File: src/rtl/innings_controller.sv
// innings_controller: turns bowl presses into delivery pulses with outcome codes, tracks balls/overs/wickets per innings and decides the match.
// Ports:
//   clk_fpga, reset    - system clock, asynchronous active-high reset
//   bowl_btn           - debounced, synchronised bowl button level
//   test_mode          - 1 selects test_outcome instead of the LFSR as the outcome source
//   test_outcome       - forced outcome code
//   team1Data/2Data    - accumulator records, runs [11:4], wickets [3:0]
//   delivery           - one-cycle pulse per bowled ball
//   lfsr_out           - outcome code of the latest delivery
//   teamSwitch         - 0 while team 1 bats, 1 while team 2 bats
//   gameOver, winner   - match finished flag and result (01 team1, 10 team2, 11 tie)
//   overs, balls       - completed overs and legal balls of the current over
//   inn_wickets        - wickets fallen in the current innings
module innings_controller #(
  parameter int MAX_OVERS = 2,
  parameter logic [3:0] LFSR_SEED = 4'b1001
) (
  input  logic        clk_fpga,
  input  logic        reset,
  input  logic        bowl_btn,
  input  logic        test_mode,
  input  logic [3:0]  test_outcome,
  input  logic [11:0] team1Data,
  input  logic [11:0] team2Data,
  output logic        delivery,
  output logic [3:0]  lfsr_out,
  output logic        teamSwitch,
  output logic        gameOver,
  output logic [3:0]  overs,
  output logic [2:0]  balls,
  output logic [3:0]  inn_wickets,
  output logic [1:0]  winner
);
  typedef enum logic [1:0] {INN1, BRK, INN2, DONE} state_t;
  state_t state;
  logic [3:0] q;
  logic btn_q, fire;
  logic press, inn_end, chase, legal, wicket;
  logic [3:0] outcome;
  logic [7:0] runs1, runs2;
  logic unused_wickets;
  assign runs1 = team1Data[11:4];
  assign runs2 = team2Data[11:4];
  assign unused_wickets = ^{team1Data[3:0], team2Data[3:0]};
  assign press = bowl_btn & ~btn_q;
  assign inn_end = (overs == 4'(MAX_OVERS)) || (inn_wickets == 4'd10);
  // Runs land in the accumulator a cycle after the delivery, so this is checked every cycle
  assign chase = (state == INN2) && (runs2 > runs1);
  assign outcome = test_mode ? test_outcome : q;
  assign legal = (outcome != 4'd13) && (outcome != 4'd14);
  assign wicket = outcome == 4'd15;
  always_ff @(posedge clk_fpga or posedge reset) begin
    if (reset) begin
      state       <= INN1;
      q           <= LFSR_SEED;
      btn_q       <= 1'b0;
      fire        <= 1'b0;
      delivery    <= 1'b0;
      lfsr_out    <= 4'd0;
      teamSwitch  <= 1'b0;
      gameOver    <= 1'b0;
      overs       <= 4'd0;
      balls       <= 3'd0;
      inn_wickets <= 4'd0;
      winner      <= 2'b00;
    end else begin
      q        <= {q[2:0], q[3] ^ q[2]};
      btn_q    <= bowl_btn;
      delivery <= 1'b0;
      fire     <= 1'b0;
      case (state)
        INN1, INN2: begin
          if (chase) begin
            state    <= DONE;
            gameOver <= 1'b1;
            winner   <= 2'b10;
          end else if (inn_end) begin
            // Innings over: presses are ignored until this transition
            if (state == INN1) state <= BRK;
            else begin
              state    <= DONE;
              gameOver <= 1'b1;
              winner   <= (runs1 > runs2) ? 2'b01 : (runs2 > runs1) ? 2'b10 : 2'b11;
            end
          end else if (fire) begin
            delivery    <= 1'b1;
            lfsr_out    <= outcome;
            balls       <= !legal ? balls : (balls == 3'd5) ? 3'd0 : balls + 3'd1;
            overs       <= (legal && balls == 3'd5) ? overs + 4'd1 : overs;
            inn_wickets <= wicket ? inn_wickets + 4'd1 : inn_wickets;
          end else begin
            fire <= press;
          end
        end
        BRK: begin
          if (press) begin
            state       <= INN2;
            teamSwitch  <= 1'b1;
            overs       <= 4'd0;
            balls       <= 3'd0;
            inn_wickets <= 4'd0;
          end
        end
        default: ;
      endcase
    end
  end
endmodule

File: config.mk
export PLATFORM = ihp-sg13g2
export DESIGN_NAME = innings_controller
export DESIGN_NICKNAME = d
export VERILOG_FILES = /design/src/rtl/innings_controller.sv
export SDC_FILE = /design/constraint.sdc
export NUM_CORES = 1
export LEC_CHECK = 0
export ABC_CLOCK_PERIOD_IN_PS = 1700
export BUFFER_PORTS_ARGS = -buffer_cell sg13g2_buf_4
export CORE_MARGIN = 24
export CORE_UTILIZATION = 40
export CTS_CLUSTER_DIAMETER = 120
export DETAILED_ROUTE_END_ITERATION = 8
export HOLD_SLACK_MARGIN = 0.02
export PLACE_DENSITY_LB_ADDON = 0.05
export SLEW_MARGIN = 20
export SYNTH_ARGS = -nofsm -noshare
export SYNTH_HDL_FRONTEND = slang
export SYNTH_SLANG_ARGS = --single-unit
File: constraint.sdc
create_clock -name clk_fpga -period 1.7 [get_ports clk_fpga]
set_input_delay 0.425 -clock clk_fpga [delete_from_list [all_inputs] [get_ports clk_fpga]]
set_output_delay 0.425 -clock clk_fpga [all_outputs]
set_load 0.01 [all_outputs]
# Word level (Yosys, flattened, before mapping)
# Index checks and enable logic that the tools add are counted.
dict set report word_totals {
  reg_bits 28
  output_inout_bits 20
  input_bits 32
}
dict set report op_classes {
  reduce_logical 15
  magnitude_cmp 2
  bitwise_logic 5
  muxes 40
  n_addsub 3
  eq_ne 17
}
# cell count
set ops {}
lappend ops {{$mux W4} 10}
lappend ops {{$mux W3} 6}
lappend ops {{$reduce_and A6 Y1} 3}
lappend ops {{$gt A8 B8 Y1} 2}
lappend ops {{$mux W2} 8}
lappend ops {{$ne A2 B2 Y1 const B} 8}
lappend ops {{$pmux W4 S2} 2}
lappend ops {{$mux W1} 12}
lappend ops {{$add A4 B1 Y4 const B} 2}
lappend ops {{$eq A4 B4 Y1 const B} 2}
lappend ops {{$ne A4 B4 Y1 const B} 2}
lappend ops {{$pmux W3 S2} 1}
lappend ops {{$reduce_and A3 Y1} 2}
lappend ops {{$eq A4 B2 Y1 const B} 1}
lappend ops {{$pmux W2 S2} 1}
lappend ops {{$reduce_and A4 Y1} 1}
lappend ops {{$reduce_bool A2 Y1} 2}
lappend ops {{$add A3 B1 Y3 const B} 1}
lappend ops {{$eq A3 B3 Y1 const B} 1}
lappend ops {{$logic_and A1 B1 Y1} 3}
lappend ops {{$ne A3 B3 Y1 const B} 1}
lappend ops {{$not A1 Y1} 3}
lappend ops {{$eq A2 B1 Y1 const B} 1}
lappend ops {{$eq A2 B2 Y1 const B} 1}
lappend ops {{other kinds (6)} 6}

# Longest topological paths before layout
# Gate-level depths: netlist of the first run.
dict set report depth {
  word_depth 9
  mapped_depth 8
  ltp_nobuf 7
}

# Least setup slack after synthesis of the first run
# OpenSTA, ideal clock, no wires.
dict set report synth_timing {
  path_type {input port to flip-flop}
  from {input team1Data[8]}
  to {register inn_wickets[0]}
  slack_ns 0.085
  required_time_ns 1.578
  path_buffers 1
  stages 8
  arrival_time_ns 1.493
  path_cell_list {xnor2_1 -> nand4_1 -> a21oi_1 -> a221oi_1 -> or2_1 -> buf_8 -> o21ai_1 -> mux2_1}
}
dict set report synth_between {
  elab_chain_cells 4
}
# element line
set synth_rtl {}
lappend synth_rtl {{from (decl)} 23} ;# input logic [11:0] team1Data,
lappend synth_rtl {{$gt A8 B8 Y1} 48} ;# assign chase = (state == INN2) && (runs2 > runs1);
lappend synth_rtl {{$logic_and A1 B1 Y1} 48}
lappend synth_rtl {{$ne A2 B2 Y1 (no line)} -}
lappend synth_rtl {{$reduce_and A6 Y1 (no line)} -}
lappend synth_rtl {{to (signal assigned)} 90} ;# inn_wickets <= wicket ? inn_wickets + 4'd1 : inn_wickets;
lappend synth_rtl {{to (decl)} 31} ;# output logic [3:0] inn_wickets,
# Every way passes these cells.
# A chain may end at the register's enable or synchronous reset.

# Final worst setup path of the first run
dict set report layout_timing {
  from {input team1Data[8]}
  to {register balls[1]}
}
dict set report layout_between {
  elab_chain_cells 4
}
# element line
set layout_rtl {}
lappend layout_rtl {{$gt A8 B8 Y1} 48}
lappend layout_rtl {{$logic_and A1 B1 Y1} 48}
lappend layout_rtl {{$ne A2 B2 Y1 (no line)} -}
lappend layout_rtl {{$reduce_and A6 Y1 (no line)} -}
lappend layout_rtl {{to (signal assigned)} 88} ;# balls <= !legal ? balls : (balls == 3'd5) ? 3'd0 : balls + 3'd1;
lappend layout_rtl {{to (decl)} 30} ;# output logic [2:0] balls,
# Every way passes these cells.

==> results of run 1 <==
[metrics by stage]
step | std cells | TNS, ns | power (µW) | cell area, µm² | util
final | 236 | 0 | 2030 | 3660 | 0.542
after global routing | 236 | 0 | 2140 | 3660 | 0.542
after detailed placement | 231 | -0.244 | 1820 | 3590 | 0.532
after global placement | 231 | -0.00428 | 1800 | 3590 | 0.532
after floorplan | 179 | 0 | 1510 | 2900 | -
after CTS | 236 | 0 | 2050 | 3660 | 0.542
[registers in the layout, indices dropped and copies added (netlist names)]
signal	count
winner	2
delivery	1
teamSwitch	1
overs	4
lfsr_out	4
q	4
fire	1
balls	3
inn_wickets	4
state	2
btn_q	1
gameOver	1
[power groups by stage]
stage	Sequential (µW)	Clock, µW	Combinational (µW)
finish	1210	240	583
global route	1230	271	640
CTS	1220	246	593
detailed placement	1230	0	591
global placement	1220	0	579
floorplan	1230	0	279
[routing by layer]
metal   track usage  vias up
Metal1            -      752
Metal2        0.115      623
Metal3       0.0737       19
Metal4      0.00312        0
Metal5            0        -
[worst paths after layout]
path                                           start                    endpoint  slack [ns]  depth (start not counted)
worst max-delay path                    team1Data[8]        balls[1]$_DFFE_PP0P_        0.15                          9
worst min-delay path                  q[1]$_DFF_PP0_              q[2]$_DFF_PP0_        0.24                          0
worst max register to register  overs[0]$_DFFE_PP0P_        overs[2]$_DFFE_PP0P_        0.22                          8
worst min register to register        q[1]$_DFF_PP0_              q[2]$_DFF_PP0_        0.24                          0
max in group asynchronous                      reset  inn_wickets[0]$_DFFE_PP0P_        0.76                          4
min in group asynchronous                      reset      teamSwitch$_DFFE_PP0P_        0.58                          2
[cell families (layout without fill, tap and decap cells)]
logic type	count (synthesis)	in the layout	synth area share
muxes	9	9	0.0588
buffers and inverters	18	75	0.0406
and+or+nand+nor	76	76	0.239
AOI/OAI and AO/OA	40	40	0.149
DFF	28	28	0.473
xor gates and xnor gates	8	8	0.0400
[cell type report]
class | count | share of cell area
multi-input combinational | 133 | 0.386
inverter | 16 | 0.0238
sequential | 28 | 0.375
timing repair buffer | 54 | 0.195
clock buffer | 5 | 0.0198
[cell usage in the layout (no fill, tap or decap), types with 5 or more instances in the layout]
master    Yosys  final
buf_4         0     49
dfrbpq_1     28     28
inv_1        16     16
nand2b_1     14     14
o21ai_1      13     13
nand2_1      13     13
nor2b_1      12     12
a21o_1       11     11
nor2_1        9      9
buf_1         1      9
a21oi_1       8      8
nand3_1       7      7
xnor2_1       5      5
or2_1         5      5
mux2_1        5      5
==> results.md, run 1 <==
- Pins over their fanout limit: 0
- Top cells by count, synth: 28 x dfrbpq_1, 16 x inv_1, 14 x nand2b_1
- CP Capture Type: flop
- Sequential fraction of the synthesis area: 0.473
- Sw frac: 0.235
- Slowest-stage cell, CP: nor4_2
- Tmin final: 1.55 ns
- Drt pass-1 iters: 4
- GPL Wtd Cong: 0.528
- CTS Hold Bufs: 0
- Routed Metal2 length: 3170 µm
- TritonCTS clock tree: done
- DR WL Metal4: 123 µm
- # rows: 21
- Critical path startpoint category: input port
- Post-route clock skew: between 0.008 and 0.009 ns
- Via Count: approximately 1400
- Layout area overhead: 26.0%
- Crit path required time: 1.78 ns
- Max Root-Sink Buffers: 2
- CP max FO: 5
- Max_cap viols: 0
- Main synth FF type: dfrbpq_1
- Detailed Place HPWL: 4960 µm
- Int Power: around 1600 µW
- Avg Inst Size Synth: roughly 16 µm²
- Share of cells above drive strength 1: 0.237
- First-pass GRT wire length: 9170 µm
- Maximum number of pins on one net before global-route repair: 9
- Slew at the pin closest to its max-slew limit: 0.301 ns
- I/O Pins: 52
- Clk slew on worst S/H paths: 0.05 ns
- Most common cell in the netlist: dfrbpq_1
- Unique masters post-synth: 28
- IO Port Bufs: 43
- Setup Buffers After CTS: 0
- Final Hold Vio Count: 0
- Metal3 wire length: 2630 µm
- Gate power share: 0.286
- Vias in the first global route: around 1500
- CP bufs+invs: 2
- HP Class: reg -> reg
- Total CTS buffers: 5
- Final WS setup: 0.153 ns
- FILL cells: ~370
- Fin crit share: 0.910
- Top routing layer used: Metal4
- Die Y: 133 µm
- Switching pwr: 479 µW
- RSZ-0062 raised after global routing: false
- Syn. warnings: 1
- Relative slew margins: 0.880
- Gr usage total: 0.0467
- Syn Inst Count: 179
- Clock power share: 0.118
- Multi-input gate area: between 1000 and 1500 µm²
- Post-CTS Resized: 0
- Pre-CTS WS: -0.0599 ns
- Setup violators final: 0
- Remaining global-route overflow: 0
- Cell accounting for the most synthesized area: dfrbpq_1
- Initial drt markers: 71
- Max-slew violations: 0
- Residual DRC count: 0
- Later-pin clock latency in the skew report: 0.20 ns
- Starting Density: 0.430
- Data arrival, critical path: between 1.5 and 2 ns
- Antenna violation net count after detailed routing: 0
- Antenna diode count: 0
- Clk sink count: 28
- Static leakage: about 0.22 µW
- Flops & latches, synth: 28
- Register area: 1370 µm²
- Max incr delay on CP: 0.21 ns
- Final hold slack: roughly 0.24 ns
- Highest Clock Rate: about 650 MHz
- Initial antenna violation count: 0
- Worst vdd rail ir drop: 2.67 mV
- Nets@finish: between 200 and 300
- CP Cell Sequence: buf_4, xnor2_1, nand4_1, nor4_2, buf_1, nor2b_1, a21oi_1, o21ai_1, mux2_1
- Routed len/inst: between 20 and 30 µm
- Die outline width: 133 µm
- H-tree depth: 2
- Mapped Area: 2900 µm²
- Vias per cell: 5.91
- Pwr per Cell Area: between 500 and 600 nW/µm²
- Final wirelength: 5920 µm
- Core footprint: 6740 µm²
- Outcome: complete, no violations
- Synth top area cells: dfrbpq_1 47%, a21o_1 4.8%, nand2b_1 4.4%
- N_taps: 0
- Top cell type's share of synthesized area: 0.473
- Top Family by Delay on Critical Path: simple AND/OR/NAND/NOR gates
- Sequential Power Share: 0.596
- Worst Path Class, Setup: in -> reg
- Syn_nets: 211
- Die ar.: 17700 µm²
- Clk root buf: buf_4
Note: power is estimated with default switching activity, not from simulation.
==> run 2, diff against run 1 <==
Settings changed: BUFFER_PORTS_ARGS -buffer_cell sg13g2_buf_4 to unset, DONT_BUFFER_PORTS set to 1.
==> results.md, run 2 (same netlist as run 1, synthesis figures left out) <==
- Layout area overhead: 5.25%
- CP Cell Sequence: nor2_1, a221oi_1, nand2_1, a221oi_1, o21ai_1, buf_4, nor3_2, mux2_1
- Post-CTS Resized: 0
- Most frequent cells in the layout: 28 x dfrbpq_1, 16 x inv_1, 14 x nand2b_1, 13 x o21ai_1, 13 x nand2_1
- CP max FO: 7
- Setup Total Neg Slack: 0 ns
- Max Root-Sink Buffers: 2
- Worst flop-to-flop path endpoint: overs[2]$_DFFE_PP0P_
- Nets@finish: 230
- Most frequent cell on the critical path: a221oi_1
- Slew at the pin closest to its max-slew limit: 0.297 ns
- Top Family by Delay on Critical Path: compound AO/OA/AOI/OAI gates
- Die Y: approximately 130 µm
- Die ar.: approximately 18000 µm²
- Setup violators final: 0
- Data arrival, critical path: 1.56 ns
- Clk root buf: buf_4
- Worst vdd rail ir drop: 3.40 mV
- Hold Path Stages: 0
- Share of cells above drive strength 1: 0.0663
- Vias per cell: approximately 6.4
- Vias in the first global route: 1265
- Reg-to-reg slack, setup: 0.23 ns
- Later-pin clock latency in the skew report: 0.20 ns
- HP Class: reg -> reg
- Maximum number of pins on one net before global-route repair: 13
- Drt pass-1 iters: 4
- I/O Pins: 52
- First-pass GRT wire length: 8700 µm
- N_taps: 0
- CTS Hold Bufs: 0
- Placed cell count: 191
- Cells on worst reg2reg path: 8
- Antenna diode count: 0
- Remaining global-route overflow: 0
- Most common cell after layout, fill and taps aside: dfrbpq_1
- Worst Path Class, Setup: reg -> reg
- Initial drt markers: 69
- Slowest-stage cell, CP: dfrbpq_1
- Relative slew margins: 0.882
- Core footprint: 6740 µm²
- Critical path origin: overs[3]$_DFFE_PP0P_
- TritonCTS clock tree: done
- Tmin final: 1.47 ns
- Post-route clock skew: between 0.004 and 0.005 ns
- # rows: 21
- Hold endpoint: q[2]$_DFF_PP0_
- CP Capture Type: flop
- Highest Clock Rate: 678 MHz
- CP bufs+invs: 1
- Antenna violation net count after detailed routing: 0
- Critical path startpoint category: flop
- IO Port Bufs: 0
- Static leakage: 0.242 µW
- Setup Buffers After CTS: 0
- Gr usage total: 0.0448
- Max_cap viols: 0
- Initial antenna violation count: 0
- Die outline width: 133 µm
- Post-route insts no fill: 196
- Outcome: complete, no violations
- GPL Wtd Cong: 0.541
- Pwr per Cell Area: 604 nW/µm²
- Pins over their fanout limit: 0
- Final Hold Vio Count: 0
- Routed len/inst: 28.3 µm
- RSZ-0062 raised after global routing: false
- H-tree depth: 2
- Max incr delay on CP: ~0.25 ns
- Clk slew on worst S/H paths: 0.05 ns
- Fin crit share: 0.867
- Final wirelength: ~5500 µm
- RR Startpoint: overs[3]$_DFFE_PP0P_
- Residual DRC count: 0
- Via Count: 1249
- Crit path required time: around 1.8 ns
- Clk sink count: 28
- Starting Density: 0.430
- Hold_sp: q[1]$_DFF_PP0_
- Detailed Place HPWL: 4630 µm
- Max-slew violations: 0
- Total CTS buffers: 5
run 2: cell types whose count changed in the layout (fill, tap and decap cells not counted):
cell | before | now
buf_1 | 9 | 12
buf_4 | 49 | 6
run 2: worst max path at each step:
stage,to,cells after the start,slack (ns)
finish,overs[2]$_DFFE_PP0P_,8,0.23
global route,overs[2]$_DFFE_PP0P_,8,0.0004
CTS,overs[2]$_DFFE_PP0P_,8,0.18
detailed placement,inn_wickets[0]$_DFFE_PP0P_,7,0.02
global placement,inn_wickets[0]$_DFFE_PP0P_,7,0.04
floorplan,inn_wickets[0]$_DFFE_PP0P_,8,0.08
run 2: worst reg2reg max path, stage by stage (launching register included):
cell      delay [ns]
dfrbpq_1        0.25
nor2_1          0.09
a221oi_1        0.25
nand2_1         0.10
a221oi_1        0.19
o21ai_1         0.13
buf_4           0.12
nor3_2          0.08
mux2_1          0.17
run 2: power by group:
group	switching [µW]	internal, µW	total, µW
Clock	136	109	245
Combinational	196	184	380
Sequential	112	1110	1220
run 2: area by class of cell:
type | instances | area (µm²)
Timing Repair Buffer | 14 | 111
Clock buffer | 5 | 72.6
Fill cell | 417 | 3690
Inverter | 16 | 87.1
Multi-Input combinational cell | 133 | 1410
Sequential cell | 28 | 1370
run 2: metrics by stage:
step	instance area, µm²	hold slack, ns	total power [µW]	utilization	setup slack (ns)
after detailed placement	2980	0.223	1630	0.442	0.0221
after floorplan	2900	0.203	1510	-	0.0850
after global placement	2980	0.216	1620	0.442	0.0399
after global routing	3060	0.231	1960	0.453	0.000373
after CTS	3060	0.232	1870	0.453	0.178
final	3060	0.234	1840	0.453	0.226
run 2: per-layer routing:
metal | track usage | vias up | routed length (µm)
Metal1 | - | 675 | -
Metal2 | 0.112 | 541 | 2860
Metal3 | 0.0716 | 33 | 2530
Metal4 | 0 | 0 | 150
Metal5 | 0 | - | 0
==> run 3, diff against run 2 <==
Settings changed: PLACE_DENSITY_LB_ADDON 0.05 to 0.12, RECOVER_POWER set to 25.
==> results.md, run 3 (same netlist as run 1, synthesis figures left out) <==
- N_taps: 0
- Max Root-Sink Buffers: 2
- Nets@finish: 230
- Crit path required time: 1.78 ns
- Register area: 1370 µm²
- Later-pin clock latency in the skew report: 0.19 ns
- Starting Density: 0.430
- Post-route insts no fill: about 200
- Most common cell after layout, fill and taps aside: dfrbpq_1
- Most frequent cells in the layout: 28 x dfrbpq_1, 16 x inv_1, 14 x nand2b_1
- Clk sink count: 28
- IO Port Bufs: 0
- Tmin final: 1.47 ns
- Final WS setup: between 0.2 and 0.25 ns
- Post-route clock skew: 0.00310 ns
- Worst Path Class, Setup: reg -> reg
- Max-slew violations: 0
- Maximum number of pins on one net before global-route repair: 13
- Fin crit share: 0.866
- HP Class: reg -> reg
- Max_cap viols: 0
- Vias in the first global route: around 1300
- Outcome: complete, no violations
- Static leakage: 0.243 µW
- H-tree depth: 2
- Core footprint: 6740 µm²
- Share of cells above drive strength 1: 0.0612
- Initial drt markers: between 70 and 80
- Remaining global-route overflow: 0
- FILL cells: 412
- Die Y: 133 µm
- Worst vdd rail ir drop: 3.89 mV
- Residual DRC count: 0
- Data arrival, critical path: 1.55 ns
- Layout area overhead: 5.00%
- Initial antenna violation count: 0
- GPL Wtd Cong: 0.500
- Setup Total Neg Slack: 0 ns
- Routed len/inst: 27.6 µm
- CP max FO: 5
- CTS Hold Bufs: 0
- Final Hold Vio Count: 0
- Antenna diode count: 0
- Total Power: 1840 µW
- Antenna violation net count after detailed routing: 0
- First-pass GRT wire length: roughly 8500 µm
- Die ar.: 17700 µm²
- Multi-input gate area: 1410 µm²
- Highest Clock Rate: 679 MHz
- Grt peak-use layer: Metal2
- DP Area: ~3000 µm²
- Critical path startpoint category: flop
- Post-CTS Resized: 0
- Metal2 GRT Util: 0.112
- Grt Metal3 use: 0.0664
- Final wirelength: 5400 µm
- Total CTS buffers: 5
- Final instance area: slightly above 3000 µm²
- Setup violators final: 0
- Die outline width: 133 µm
- Setup Buffers After CTS: 0
- Pins over their fanout limit: 0
- Gr usage total: 0.0434
- Clk slew on worst S/H paths: approximately 0.050 ns
- Relative slew margins: 0.871
- CP Capture Type: flop
- Drt pass-1 iters: 4
- Slew at the pin closest to its max-slew limit: 0.324 ns
- Vias per cell: 6.33
- RSZ-0062 raised after global routing: false
- Pwr per Cell Area: 602 nW/µm²
- TritonCTS clock tree: done
- Via Count: ~1200
- GR Layer Usage Metal4: 0
- Placed cell count: between 150 and 200
- Pre-CTS WS: 0.0245 ns
- I/O Pins: 52
- Clk root buf: buf_4
- # rows: 21
- Detailed Place HPWL: 4610 µm
==> run 3: cell type report <==
type	instances	share of cell area
Multi-Input combinational cell	133	0.464
Sequential cell	28	0.450
Timing Repair Buffer	14	0.0339
Inverter	16	0.0286
Clock buffer	5	0.0238
==> run 3: path summary, 6_finish.rpt <==
path / cells after the start / endpoint / slack [ns] / start
max: 7 / lfsr_out[2]$_DFFE_PP0P_ / 0.23 / overs[2]$_DFFE_PP0P_
min: 0 / q[2]$_DFF_PP0_ / 0.22 / q[1]$_DFF_PP0_
max reg2reg: 7 / lfsr_out[2]$_DFFE_PP0P_ / 0.23 / overs[2]$_DFFE_PP0P_
min reg2reg: 0 / q[2]$_DFF_PP0_ / 0.22 / q[1]$_DFF_PP0_
max in group asynchronous: 2 / winner[0]$_DFFE_PP0P_ / 0.91 / reset
min in group asynchronous: 1 / teamSwitch$_DFFE_PP0P_ / 0.48 / reset
==> run 3: metrics by stage <==
stage,hold slack [ns],utilization
after detailed placement,0.217,0.441
final,0.224,0.452
after global placement,0.214,0.441
after floorplan,0.203,-
after global routing,0.233,0.452
after CTS,0.229,0.452
==> run 3: layer usage <==
layer,vias to the layer above,wire length (µm)
Metal3,21,2180
Metal2,545,3140
Metal5,-,0
Metal1,675,-
Metal4,0,80
==> run 3: power breakdown <==
group          switching (µW)  internal, µW
sequential                112          1110
combinational             197           183
clock                     126           109
==> run 3: critical path, stage by stage, from the launching register on <==
cell,delay [ns]
dfrbpq_1,0.24
nor2_1,0.08
a221oi_1,0.26
nand2_1,0.10
a221oi_1,0.18
or2_1,0.16
buf_1,0.14
mux2_2,0.20
